### src/rtl/seg7_scan_ctrl.sv
// Time-multiplexed 7-segment scan controller: one shared BCD decoder, blanking gap
// between digits, double-buffered digit values and optional leading-zero blanking.
module seg7_scan_ctrl #(
  parameter int NUM_DIGITS   = 4,
  parameter int REFRESH_DIV  = 50000,
  parameter int BLANK_CYCLES = 500
) (
  input  logic                    w_clk,
  input  logic                    w_rst_n,
  input  logic                    w_enable,
  input  logic [4*NUM_DIGITS-1:0] w_digits,
  input  logic [NUM_DIGITS-1:0]   w_dp_mask,
  input  logic                    w_lzb,
  input  logic                    w_load,
  input  logic [6:0]              w_seg7,
  output logic [3:0]              w_bcd,
  output logic [6:0]              w_seg_out,
  output logic                    w_dp,
  output logic [NUM_DIGITS-1:0]   w_dig_en,
  output logic                    w_frame_tick
);

  localparam int IDX_W = $clog2(NUM_DIGITS);
  localparam int CNT_W = $clog2(REFRESH_DIV);

  typedef enum logic [1:0] {
    IDLE  = 2'd0,
    BLANK = 2'd1,
    SHOW  = 2'd2
  } state_t;

  state_t                  state, state_nxt;
  logic [IDX_W-1:0]        idx, idx_nxt;
  logic [CNT_W-1:0]        cnt, cnt_nxt;
  logic                    frame_start;

  logic [4*NUM_DIGITS-1:0] act_digits, act_digits_nxt;
  logic [NUM_DIGITS-1:0]   act_dp, act_dp_nxt;
  logic [4*NUM_DIGITS-1:0] pend_digits, pend_digits_nxt;
  logic [NUM_DIGITS-1:0]   pend_dp, pend_dp_nxt;
  logic                    pend_valid, pend_valid_nxt;

  logic [3:0]              bcd_nxt;
  logic [6:0]              seg_nxt;
  logic                    dp_nxt;
  logic [NUM_DIGITS-1:0]   dig_en_nxt;

  logic [NUM_DIGITS-1:0]   blank_mask;
  logic                    zero_above;

  // Digit k is a leading zero when it and every more-significant active nibble are 0.
  always_comb begin
    blank_mask = '0;
    zero_above = 1'b1;
    for (int k = NUM_DIGITS - 1; k >= 1; k--) begin
      zero_above    = zero_above && (act_digits[4*k +: 4] == 4'd0);
      blank_mask[k] = w_lzb && zero_above;
    end
  end

  // NOTE: every signal driven here gets a default first, so no path can infer a latch.
  always_comb begin
    state_nxt       = state;
    idx_nxt         = idx;
    cnt_nxt         = cnt;
    frame_start     = 1'b0;
    act_digits_nxt  = act_digits;
    act_dp_nxt      = act_dp;
    pend_digits_nxt = pend_digits;
    pend_dp_nxt     = pend_dp;
    pend_valid_nxt  = pend_valid;
    bcd_nxt         = w_bcd;
    seg_nxt         = w_seg_out;
    dp_nxt          = w_dp;
    dig_en_nxt      = w_dig_en;

    if (!w_enable) begin
      state_nxt = IDLE;
      idx_nxt   = '0;
      cnt_nxt   = '0;
    end else begin
      case (state)
        IDLE: begin
          state_nxt   = BLANK;
          idx_nxt     = '0;
          cnt_nxt     = '0;
          frame_start = 1'b1;
        end
        BLANK: begin
          cnt_nxt = cnt + 1'b1;
          if (cnt == CNT_W'(BLANK_CYCLES - 1)) state_nxt = SHOW;
        end
        SHOW: begin
          if (cnt == CNT_W'(REFRESH_DIV - 1)) begin
            state_nxt = BLANK;
            cnt_nxt   = '0;
            if (idx == IDX_W'(NUM_DIGITS - 1)) begin
              idx_nxt     = '0;
              frame_start = 1'b1;
            end else begin
              idx_nxt = idx + 1'b1;
            end
          end else begin
            cnt_nxt = cnt + 1'b1;
          end
        end
        default: begin
          state_nxt = IDLE;
          idx_nxt   = '0;
          cnt_nxt   = '0;
        end
      endcase
    end

    // Active buffer only changes at a frame start, so a frame never mixes two values.
    if (frame_start) begin
      if (w_load) begin
        act_digits_nxt = w_digits;
        act_dp_nxt     = w_dp_mask;
        pend_valid_nxt = 1'b0;
      end else if (pend_valid) begin
        act_digits_nxt = pend_digits;
        act_dp_nxt     = pend_dp;
        pend_valid_nxt = 1'b0;
      end
    end else if (w_load) begin
      pend_digits_nxt = w_digits;
      pend_dp_nxt     = w_dp_mask;
      pend_valid_nxt  = 1'b1;
    end

    if (state_nxt == IDLE) begin
      bcd_nxt    = 4'd0;
      seg_nxt    = 7'd0;
      dp_nxt     = 1'b0;
      dig_en_nxt = '0;
    end else if (state_nxt == BLANK && state != BLANK) begin
      bcd_nxt    = act_digits_nxt[4*int'(idx_nxt) +: 4];
      seg_nxt    = 7'd0;
      dp_nxt     = 1'b0;
      dig_en_nxt = '0;
    end else if (state_nxt == SHOW && state == BLANK) begin
      // w_seg7 is the decoder's answer to the nibble presented since slot start.
      dig_en_nxt = NUM_DIGITS'(1) << idx;
      seg_nxt    = blank_mask[idx] ? 7'd0 : w_seg7;
      dp_nxt     = act_dp[idx];
    end
  end

  // NOTE: sequential state uses non-blocking assignments so all registers update together.
  // The digit buffers are reset too: after reset the display must show zeros, not garbage.
  always_ff @(posedge w_clk or negedge w_rst_n) begin
    if (!w_rst_n) begin
      state        <= IDLE;
      idx          <= '0;
      cnt          <= '0;
      act_digits   <= '0;
      act_dp       <= '0;
      pend_digits  <= '0;
      pend_dp      <= '0;
      pend_valid   <= 1'b0;
      w_bcd        <= 4'd0;
      w_seg_out    <= 7'd0;
      w_dp         <= 1'b0;
      w_dig_en     <= '0;
      w_frame_tick <= 1'b0;
    end else begin
      state        <= state_nxt;
      idx          <= idx_nxt;
      cnt          <= cnt_nxt;
      act_digits   <= act_digits_nxt;
      act_dp       <= act_dp_nxt;
      pend_digits  <= pend_digits_nxt;
      pend_dp      <= pend_dp_nxt;
      pend_valid   <= pend_valid_nxt;
      w_bcd        <= bcd_nxt;
      w_seg_out    <= seg_nxt;
      w_dp         <= dp_nxt;
      w_dig_en     <= dig_en_nxt;
      w_frame_tick <= frame_start;
    end
  end

endmodule

### config.mk
export PLATFORM = ihp-sg13g2
export DESIGN_NAME = seg7_scan_ctrl
export DESIGN_NICKNAME = d
export VERILOG_FILES = /design/src/rtl/seg7_scan_ctrl.sv
export SDC_FILE = /design/constraint.sdc
export NUM_CORES = 1
export LEC_CHECK = 0
export ABC_CLOCK_PERIOD_IN_PS = 1500
export BUFFER_PORTS_ARGS = -buffer_cell sg13g2_buf_2
export CORE_ASPECT_RATIO = 0.9
export CORE_MARGIN = 24
export CORE_UTILIZATION = 54
export CTS_BUF_LIST = sg13g2_buf_8
export DETAILED_ROUTE_END_ITERATION = 10
export GPL_TIMING_DRIVEN = 0
export PLACE_DENSITY = 0.8
export SYNTH_ARGS = -nofsm -noshare
export SYNTH_HDL_FRONTEND = slang
export SYNTH_SLANG_ARGS = --single-unit
### constraint.sdc
create_clock -name w_clk -period 1.5 [get_ports w_clk]
set_input_delay 0.075 -clock w_clk [delete_from_list [all_inputs] [get_ports w_clk]]
set_output_delay 0.075 -clock w_clk [all_outputs]
set_load 0.005 [all_outputs]
# Word level (Yosys, flattened, before mapping)
# Cells that the tools add are included.
[totals] rom_bits=0 latch_bits=0 ff_bits=78 output_inout_bits=17 inputBits=32 n_memories=0 ram_bits=0 elab_cells=83
[op_classes] add_sub_neg=2 n_reduce_logical=18 mux=38 n_bitwise=1 div=0 eq_ne=8 mul=0 shift=2 n_lt_le_gt_ge=1
[op_table] cell="$mux 16" count=5
[op_table] cell="$pmux 16 s2" count=1
[op_table] cell="$mux 4" count=7
[op_table] cell="$mux 7" count=4
[op_table] cell="$add 16x1->16 const B" count=1
[op_table] cell="$eq 16x16->1 const B" count=1
[op_table] cell="$eq 16x9->1 const B" count=1
[op_table] cell="$shiftx 16x5->4" count=1
[op_table] cell="$logic_not 4->1" count=3
[op_table] cell="$mux 2" count=6
[op_table] cell="$mux 1" count=10
[op_table] cell="$logic_and 1x1->1" count=7
[op_table] cell="$eq 2x2->1 const B" count=3
[op_table] cell="$pmux 2 s3" count=1
[op_table] cell="$reduce_bool 2->1" count=3
[op_table] cell="$bmux 1 s2" count=2
[op_table] cell="$eq 2x1->1 const B" count=2
[op_table] cell="$logic_not 2->1" count=2
[op_table] cell="$pmux 2 s2" count=1
[op_table] cell="$reduce_and 2->1" count=2
[op_table] cell="$shl 1x2->4 const A" count=1
[op_table] cell="$lt 2x3->1 const B" count=1
[op_table] cell="$reduce_bool 3->1" count=1
[op_table] cell="$add 2x1->2 const B" count=1
[op_table] cell="other kinds (3)" count=3

# Depth between registers and ports, before layout
# Gate-level depths: netlist of the first run.
[depth] word_depth=10 depth_mapped=9 depth_no_buf=7

# Least setup slack after synthesis of the first run
# OpenSTA, ideal clock, no wires.
[synth_path] path_type="register to register" from="register cnt[12]" to="register w_bcd[2]" setup_ps=124 stages_incl_launch_ff=8 path_buffers=1 synth_period_minus_slack_ps=1360 path_slack_ps=140 t_arrival_ps=1236 required_time_ps=1376 cell_sequence="dfrbpq_1 nor4_2 nand4_1 o21ai_1 a21o_1 buf_8 o21ai_1 or4_1"
[synth_between] elab_chain_len=8 elab_cells_between_ends=20 cone_classes="eq/ne: 3; shift: 1; mux: 13; reduce/logical: 3"
[synth_lines] item="start, declared" line_no="34" rtl="logic [CNT_W-1:0] cnt, cnt_nxt;"
[synth_lines] item="start signal, assigned" line_no="170" rtl="cnt <= cnt_nxt;"
[synth_lines] item="$eq 16x16->1" line_no="94" rtl="if (cnt == CNT_W'(REFRESH_DIV - 1)) begin"
[synth_lines] item="$mux 1" line_no="94"
[synth_lines] item="$pmux 1 s2" line_no="82" rtl="case (state)"
[synth_lines] item="$mux 1" line_no="77" rtl="if (!w_enable) begin"
[synth_lines] item="$mux 16" line_no="116" rtl="if (frame_start) begin"
[synth_lines] item="$shiftx 16x5->4" line_no="138" rtl="bcd_nxt = act_digits_nxt[4*int'(idx_nxt) +: 4];"
[synth_lines] item="$mux 4" line_no="137" rtl="end else if (state_nxt == BLANK && state != BLANK) begin"
[synth_lines] item="$mux 4" line_no="132" rtl="if (state_nxt == IDLE) begin"
[synth_lines] item="end signal, assigned" line_no="176" rtl="w_bcd <= bcd_nxt;"
[synth_lines] item="end, declared" line_no="16" rtl="output logic [3:0] w_bcd,"
# Several ways; a longest one is shown, not always the timed one. The select of a mux whose other input is x is not followed.
# A chain may end at the register's enable or synchronous reset.

# Worst setup path in the final report of the first run
[layout_path] from="register cnt[11]" to="register act_digits[3]"
[layout_between] elab_chain_len=5
[layout_lines] item="$eq 16x16->1" line_no="94"
[layout_lines] item="$mux 1" line_no="94"
[layout_lines] item="$pmux 1 s2" line_no="82"
[layout_lines] item="$mux 1" line_no="77"
[layout_lines] item="$mux 16" line_no="116"
[layout_lines] item="named net act_digits_nxt[3]" line_no="37" rtl="logic [4*NUM_DIGITS-1:0] act_digits, act_digits_nxt;"
[layout_lines] item="end signal, assigned" line_no="171" rtl="act_digits <= act_digits_nxt;"
[layout_lines] item="end, declared" line_no="37"
# The timed path passes the listed nets, and every way through them passes these cells.

==> impl_metrics.sql, run 1 <==
INSERT INTO impl_metrics (metric_group, metric, value, unit) VALUES
('synthesis', 'synth_warnings', '1', ''),
('floorplanning', 'die-area', '26600', 'µm²'),
('clock_network', 'cts.clk_slew.worst_paths', '0.03', 'ns'),
('setup_path', 'worst-r2r-cell-count', '9', ''),
('setup_path', 'setup.worst_path.class', 'reg2reg', ''),
('placement', 'routabilityCongestion', '0.493', ''),
('clock_network', 'clkSinkCount', '78', ''),
('setup_path', 'end_kind', 'flip-flop', ''),
('synthesis', 'synth_xor_area_share', '3.05', '%'),
('finish', 'diodes', '0', ''),
('clock_network', 'cts_buffers', '17', ''),
('routing', 'via_count', '3684', ''),
('placement', 'detailed_placer_s_ending_hpwl', '11000', 'µm'),
('synthesis', 'post_synth_and_or_nand_nor_area_fraction', '21.4', '%'),
('hold_path', 'whs_path_depth', '3', ''),
('hold_path', 'hp-class', 'in2reg', ''),
('synthesis', 'synth_compound_gate_area_share', '13.2', '%'),
('finish', 'num-nets-final', '571', ''),
('floorplanning', 'fp.dieW', '169', 'µm'),
('pwr', 'clock_group_share_of_total_power', '27.3', '%'),
('pwr', 'power.net_switching', '0.840', 'mW'),
('pwr', 'vdd_ir_drop_max', '5880', 'µV'),
('clock_network', 'worstSkewPairLatency', '0.23', 'ns'),
('timing', 'timing.setup.tns', '-0.0702', 'ns'),
('pwr', 'leakagePower', '317', 'nW'),
('pwr', 'power.density_cell_area', '556', 'nW/µm²'),
('global_route', 'grt_first_pass_wirelength', '22700', 'µm'),
('clock_network', 'clock_tree.htree_level_count', '4', ''),
('routing', 'drc_errors', '0', ''),
('synthesis', 'mappedNetlistArea', '7150', 'µm²'),
('timing', 'slew_headroom', '85.5', '%'),
('status', 'run_status', 'finished, violations left', ''),
('setup_path', 'crit_arrival', '1.61', 'ns'),
('pwr', 'p_seq_share', '63.5', '%'),
('finish', 'drive_gt1_share', '22.3', '%'),
('synthesis', 'number_of_register_bits_inferred_by_synthesis', '78', ''),
('finish', 'finalCoreUtilization', '69.3', '%'),
('hold_path', 'startpoint_of_the_tightest_hold_check_path', 'w_seg7[6]', ''),
('status', 'failed_checks', 'max-fanout violations, negative setup slack', ''),
('routing', 'initialDrtViolationCount', '311', ''),
('clock_network', 'clock_tree_from_tritoncts', 'done', ''),
('setup_path', 'crit_required', '1.59', 'ns'),
('finish', 'area_growth', '24.1', '%'),
('global_route', 'initial_antenna_violation_count', '0', ''),
('global_route', 'gr-total-overflow', '0', ''),
('routing', 'number_of_detailed_routing_iterations_run_before_antenna_repair', '4', ''),
('clock_network', 'clk_path_buf_depth', '2', ''),
('setup_path', 'worst-path-max-fanout', '8', ''),
('global_route', 'vias_in_the_first_global_route', '3487', ''),
('job', 'drv_cap', '0', ''),
('timing', 'maxClockFrequency', '658', 'MHz'),
('routing', 'wl_per_cell', '29.1', 'µm'),
('synthesis', 'synth.yosys.seq_area_share', '53.5', '%'),
('finish', 'mostFrequentLayoutCells', '71 x sg13g2_dfrbpq_1, 61 x sg13g2_nand2_1, 52 x sg13g2_buf_2, 50 x sg13g2_buf_1, 34 x sg13g2_a21oi_1', ''),
('timing', 'finalCriticalPeriod', '1.52', 'ns'),
('pwr', 'cell_internal_pwr', '4.10', 'mW'),
('timing', 'final_setup_margin', '-0.0187', 'ns'),
('timing', 'drv_slew', '0', ''),
('finish', 'layout.cells.most_common', 'sg13g2_dfrbpq_1', ''),
('floorplanning', 'tap-cell-count', '0', ''),
('setup_path', 'worst_reg2reg_path_endpoint', 'act_digits[3]', ''),
('timing', 'drv_fanout', '1', ''),
('synthesis', 'postSynthAreaPerCell', '17.1', 'µm²'),
('floorplanning', 'initial_cell_density_of_the_core', '55.8', '%'),
('synthesis', 'post_synth_num_cell_types', '32', ''),
('clock_network', 'clock_tree_root_buffer_cell', 'sg13g2_buf_8', ''),
('floorplanning', 'core-area', '12800', 'µm²'),
('timing', 'setup_viol', '6', ''),
('routing', 'drt.antenna.violating_nets', '0', ''),
('timing', 'hold_viol', '0', ''),
('floorplanning', 'row_count', '28', '');
[power by group through the flow]
| stage | registers, mW | clock network, mW | logic, mW |
|---|---|---|---|
| finish | 3.14 | 1.35 | 0.455 |
| global route | 3.15 | 1.45 | 0.496 |
| CTS | 3.13 | 1.36 | 0.401 |
| detailed placement | 3.15 | 0 | 0.391 |
| global placement | 3.15 | 0 | 0.357 |
| floorplan | 3.12 | 0 | 0.251 |
[per-layer routing]
metal	vias up	global-route usage (%)	wire (µm)
Metal5	-	0	33
Metal4	4	0.155	953
Metal3	174	11.5	6560
Metal2	1733	19.8	8150
Metal1	1773	-	-
[synth_stat cells]
master,count,area share (%)
sg13g2_nor4_1,7,1.1
sg13g2_or2_1,3,0.38
sg13g2_nand2_1,66,6.7
sg13g2_nor2b_1,8,1.0
sg13g2_nor2_1,34,3.5
sg13g2_nand4_1,11,1.7
sg13g2_and4_1,2,0.41
sg13g2_buf_4,2,0.41
sg13g2_xor2_1,11,2.2
sg13g2_a21oi_1,39,4.9
sg13g2_and3_1,1,0.18
sg13g2_mux4_1,1,0.53
sg13g2_o21ai_1,28,3.6
sg13g2_nand3_1,10,1.3
sg13g2_a221oi_1,5,1.0
sg13g2_buf_8,1,0.33
sg13g2_nor4_2,1,0.30
sg13g2_nand2b_1,16,2.0
sg13g2_mux2_1,20,5.1
sg13g2_buf_1,12,1.2
sg13g2_buf_2,5,0.63
sg13g2_inv_1,8,0.61
sg13g2_or4_1,3,0.61
sg13g2_a21o_1,4,0.71
sg13g2_a21oi_2,1,0.20
sg13g2_dfrbpq_1,78,53
sg13g2_or3_1,1,0.18
sg13g2_xnor2_1,4,0.81
sg13g2_and2_1,13,1.6
sg13g2_nor3_1,4,0.51
sg13g2_a22oi_1,18,2.7
sg13g2_inv_2,1,0.10
[critical path: stages (launching register included)]
cell,delay (ns)
sg13g2_dfrbpq_2,0.19
sg13g2_nor4_2,0.24
sg13g2_and4_1,0.26
sg13g2_a21oi_2,0.12
sg13g2_buf_8,0.12
sg13g2_buf_16,0.08
sg13g2_buf_16,0.07
sg13g2_nor2_2,0.12
sg13g2_a21oi_2,0.09
sg13g2_o21ai_1,0.10
[kinds of logic (layout without fill, tap and decap cells)]
| kind of cell | after synthesis | after routing |
|---|---|---|
| AND/OR/NAND/NOR | 180 | 180 |
| AO/OA/AOI/OAI | 95 | 95 |
| flip-flops | 78 | 78 |
| buffers and inverters | 29 | 150 |
| multiplexers | 21 | 21 |
| XOR/XNOR | 15 | 15 |
[metrics by stage]
step / power, mW / setup slack (ns) / area, µm² / cells / hold slack [ns]
after floorplan: 3.38 / 0.140 / 7150 / 418 / 0.158
after global routing: 5.09 / -0.123 / 8870 / 539 / 0.00924
after global placement: 3.50 / -0.252 / 7580 / 465 / 0.247
after CTS: 4.89 / 0.00276 / 8400 / 522 / 0.0120
after detailed placement: 3.54 / -0.511 / 7790 / 494 / 0.254
final: 4.94 / -0.0187 / 8870 / 539 / 0.0187
[worst max-delay path by stage]
stage	start	endpoint
4_1_cts	cnt[11]	w_seg_out[4]
3_3_place_gp	cnt[12]	w_bcd[2]
2_1_floorplan	cnt[12]	w_bcd[2]
3_5_place_dp	idx[0]	act_dp[2]
5_1_grt	cnt[11]	act_digits[1]
6_report	cnt[11]	act_digits[3]
[registers in the layout, summed over array words and instances (netlist names), 2 cells and up]
register     flops
cnt             16
state            2
idx              2
w_seg_out        7
w_dig_en         4
pend_digits     16
pend_dp          4
act_digits      16
act_dp           4
w_bcd            4
[layout make-up]
class / count / area [µm²]
plain buffers: 18 / 254
clock buffers: 17 / 401
clock inverters: 2 / 10.9
fillers: 558 / 3930
inverters: 9 / 50.8
multi-input cells: 311 / 3210
flip-flops and latches: 78 / 3830
repair buffers: 104 / 1110
[repair_timing]
item                                    in CTS  in global routing
setup buffers                               10                 19
pin swaps                                    9                 19
endpoints found under the setup margin      55                 50
gates resized for setup                     28                 45
Power figures use the tool's default switching activity.
==> run 2, diff against run 1 <==
==> config.mk (replaced) <==
export PLATFORM = ihp-sg13g2
export DESIGN_NAME = seg7_scan_ctrl
export DESIGN_NICKNAME = d
export VERILOG_FILES = /design/src/rtl/seg7_scan_ctrl.sv
export SDC_FILE = /design/constraint.sdc
export NUM_CORES = 1
export LEC_CHECK = 0
export ABC_CLOCK_PERIOD_IN_PS = 1950
export BUFFER_PORTS_ARGS = -buffer_cell sg13g2_buf_2
export CORE_ASPECT_RATIO = 0.9
export CORE_MARGIN = 24
export CORE_UTILIZATION = 64
export CTS_BUF_LIST = sg13g2_buf_8
export DETAILED_ROUTE_END_ITERATION = 10
export GPL_TIMING_DRIVEN = 0
export PLACE_DENSITY = 0.89
export SYNTH_ARGS = -nofsm -noshare
export SYNTH_HDL_FRONTEND = slang
export SYNTH_SLANG_ARGS = --single-unit
==> constraint.sdc (replaced) <==
create_clock -name w_clk -period 1.95 [get_ports w_clk]
set_input_delay 0.0975 -clock w_clk [delete_from_list [all_inputs] [get_ports w_clk]]
set_output_delay 0.0975 -clock w_clk [all_outputs]
set_load 0.005 [all_outputs]
==> run 2 against run 1 <==
The flow finishes with violations (max-fanout violations). Fmax is 17% lower. Critical endpoint is now act_digits[2]. Setup slack better by 0.14 ns. Combinational power is 31% lower. Critical path type unchanged. Clock-buffer cell count stayed put.
==> impl_metrics.sql, run 2 (synthesis results as in run 1) <==
INSERT INTO impl_metrics (metric_group, metric, value, unit) VALUES
('clock_network', 'clock_tree_root_buffer_cell', 'sg13g2_buf_8', ''),
('setup_path', 'worstReg2RegStart', 'idx[0]', ''),
('pwr', 'vdd_ir_drop_max', '7360', 'µV'),
('finish', 'layout.cells.most_common', 'sg13g2_dfrbpq_1', ''),
('timing', 'finalCriticalPeriod', '1.83', 'ns'),
('finish', 'ff_latch_area', '3820', 'µm²'),
('timing', 'drv_slew', '0', ''),
('global_route', 'grt_usage', '8.48', '%'),
('floorplanning', 'row_count', '25', ''),
('setup_path', 'crit_path_most_repeated_cell', 'sg13g2_buf_1', ''),
('finish', 'largestRegisters', 'act_digits: 16 flops, cnt: 16 flops, pend_digits: 16 flops', ''),
('timing', 'final_min_period_over_clock_period', '93.7', '%'),
('finish', 'final_cell_count_no_fill', '518', ''),
('pwr', 'power.density_cell_area', '456', 'nW/µm²'),
('setup_path', 'worst_path_max_delay_cell', 'sg13g2_nor4_2', ''),
('pwr', 'leakagePower', '199', 'nW'),
('global_route', 'gr-total-overflow', '0', ''),
('routing', 'initialDrtViolationCount', '291', ''),
('setup_path', 'crit_arrival', '1.92', 'ns'),
('clock_network', 'clock_tree.htree_level_count', '4', ''),
('finish', 'fillCellCount', '415', ''),
('floorplanning', 'die-area', '23600', 'µm²'),
('clock_network', 'clk_path_buf_depth', '2', ''),
('clock_network', 'cts_buffers', '17', ''),
('routing', 'via_count', '3503', ''),
('timing', 'maxClockFrequency', '547', 'MHz'),
('clock_network', 'worstSkewPairLatency', '0.23', 'ns'),
('finish', 'finalCoreUtilization', '78.5', '%'),
('floorplanning', 'chipHeight', '148', 'µm'),
('finish', 'mostFrequentLayoutCells', '78 x sg13g2_dfrbpq_1, 65 x sg13g2_nand2_1, 55 x sg13g2_buf_2, 43 x sg13g2_buf_1, 39 x sg13g2_a21oi_1', ''),
('timing', 'slew_headroom', '82.3', '%'),
('setup_path', 'r2r_slack', '0.12', 'ns'),
('hold_path', 'startpoint_of_the_tightest_hold_check_path', 'w_seg7[3]', ''),
('hold_path', 'worstHoldEndpoint', 'w_seg_out[3]', ''),
('floorplanning', 'fp.dieW', '159', 'µm'),
('setup_path', 'worst_reg2reg_path_endpoint', 'act_digits[2]', ''),
('routing', 'number_of_detailed_routing_iterations_run_before_antenna_repair', '5', ''),
('timing', 'fin_worst_hold_slack', '0.0441', 'ns'),
('setup_path', 'worst-r2r-cell-count', '11', ''),
('setup_path', 'end_kind', 'flip-flop', ''),
('routing', 'drt.antenna.violating_nets', '0', ''),
('timing', 'worst_clock_skew', '0.0132', 'ns'),
('setup_path', 'worst-path-max-fanout', '8', ''),
('global_route', 'grt_start_max_net_pins', '17', ''),
('global_route', 'vias_in_the_first_global_route', '3430', ''),
('timing', 'drv_fanout', '1', ''),
('routing', 'wl_per_cell', '27.9', 'µm'),
('finish', 'multi_input_comb_area', '3110', 'µm²'),
('clock_network', 'clkSinkCount', '78', ''),
('setup_path', 'ordered_list_of_cells_on_the_worst_path', 'buf_4 > buf_1 > nand2_2 > nor4_2 > a21oi_2 > buf_1 > buf_2 > buf_1 > nor2_2 > a21oi_1 > o21ai_1', ''),
('status', 'run_status', 'finished, violations left', ''),
('clock_network', 'clock_tree_from_tritoncts', 'done', ''),
('floorplanning', 'pin_count', '49', ''),
('setup_path', 'worst-path-buf-inv', '5', ''),
('job', 'drv_cap', '0', ''),
('hold_path', 'hp-class', 'in2reg', ''),
('global_route', 'initial_antenna_violation_count', '0', ''),
('routing', 'drc_errors', '0', ''),
('setup_path', 'crit_required', '2.04', 'ns'),
('hold_path', 'whs_path_depth', '3', ''),
('finish', 'area_growth', '15.5', '%'),
('routing', 'route.final.wire_length', '14500', 'µm'),
('timing', 'setup_viol', '0', ''),
('placement', 'placed_cells_incl_taps', '494', ''),
('floorplanning', 'initial_cell_density_of_the_core', '67.9', '%'),
('floorplanning', 'tap-cell-count', '0', ''),
('status', 'failed_checks', 'max-fanout violations', ''),
('finish', 'drive_gt1_share', '15.6', '%'),
('placement', 'detailed_placer_s_ending_hpwl', '11200', 'µm'),
('global_route', 'grt_first_pass_wirelength', '22800', 'µm'),
('placement', 'place_ws', '-0.0925', 'ns'),
('finish', 'num-nets-final', '550', ''),
('placement', 'routabilityCongestion', '0.493', ''),
('placement', 'placement.io_buffers', '47', ''),
('finish', 'diodes', '0', ''),
('timing', 'worst_slew_pin_slew', '0.443', 'ns'),
('setup_path', 'crit_family', 'buffers and inverters', ''),
('setup_path', 'crit_path_max_incr_delay', '0.18', 'ns'),
('setup_path', 'setup.worst_path.class', 'reg2reg', ''),
('timing', 'hold_viol', '0', ''),
('clock_network', 'cts.clk_slew.worst_paths', '0.03', 'ns'),
('floorplanning', 'core-area', '10500', 'µm²'),
('timing', 'timing.setup.tns', '0', 'ns'),
('timing', 'final_setup_margin', '0.123', 'ns'),
('setup_path', 'critPathLaunchType', 'flip-flop', ''),
('routing', 'vias_per_cell', '6.76', '');
-- run 2: cell count changes in the layout (fill, tap and decap cells not counted), sizes merged --
cell and change:
buf -21
-- run 2: worst max path at each step --
| stage | to | cells past startpoint | startpoint |
|---|---|---|---|
| 6_report | act_digits[2] | 11 | idx[0] |
| 5_1_grt | w_seg_out[4] | 10 | cnt[12] |
| 4_1_cts | act_dp[3] | 12 | idx[0] |
| 3_5_place_dp | act_dp[2] | 12 | idx[0] |
| 3_3_place_gp | w_bcd[2] | 6 | cnt[12] |
| 2_1_floorplan | w_bcd[2] | 7 | cnt[12] |
-- run 2: through the flow --
step                power, mW  cell area (µm²)
detailed placement       2.73             7790
global placement         2.70             7580
finish                   3.77             8260
CTS                      3.77             8220
global route             3.89             8260
floorplan                2.60             7150
-- run 2: tightest hold or removal path, stage by stage --
cell	delay (ns)
sg13g2_buf_2	0.06
sg13g2_nand2_1	0.03
sg13g2_a21oi_1	0.05
-- run 2: timing repair --
item                                    4_1_cts  5_1_grt
resized for setup                             1        4
endpoints found under the setup margin        5       25
endpoints found under the hold margin         0        0
hold buffers                                  0        0
setup buffers                                 1        4
pin swaps                                     1        2
-- run 2: cell type report --
| class | instances | area share (%) |
|---|---|---|
| flip-flops and latches | 78 | 46.3 |
| multi-input cells | 311 | 37.7 |
| repair buffers | 81 | 8.22 |
| clock buffers | 17 | 4.86 |
| plain buffers | 20 | 2.24 |
| inverters | 9 | 0.615 |
| clock inverters | 2 | 0.132 |
-- run 2: layer usage --
| metal | wire length, µm | track usage (%) | up-vias | share of wire [%] |
|---|---|---|---|---|
| Metal1 | - | - | 1733 | - |
| Metal2 | 7480 | 21.8 | 1603 | 52 |
| Metal3 | 6200 | 13.2 | 162 | 43 |
| Metal4 | 739 | 0.0774 | 5 | 5.1 |
| Metal5 | 46 | 0 | - | 0.32 |
-- run 2: where the power goes --
group	internal [mW]	total (mW)	switching, mW
Sequential	2.34	2.41	0.0690
Combinational	0.143	0.315	0.172
Clock	0.636	1.04	0.406
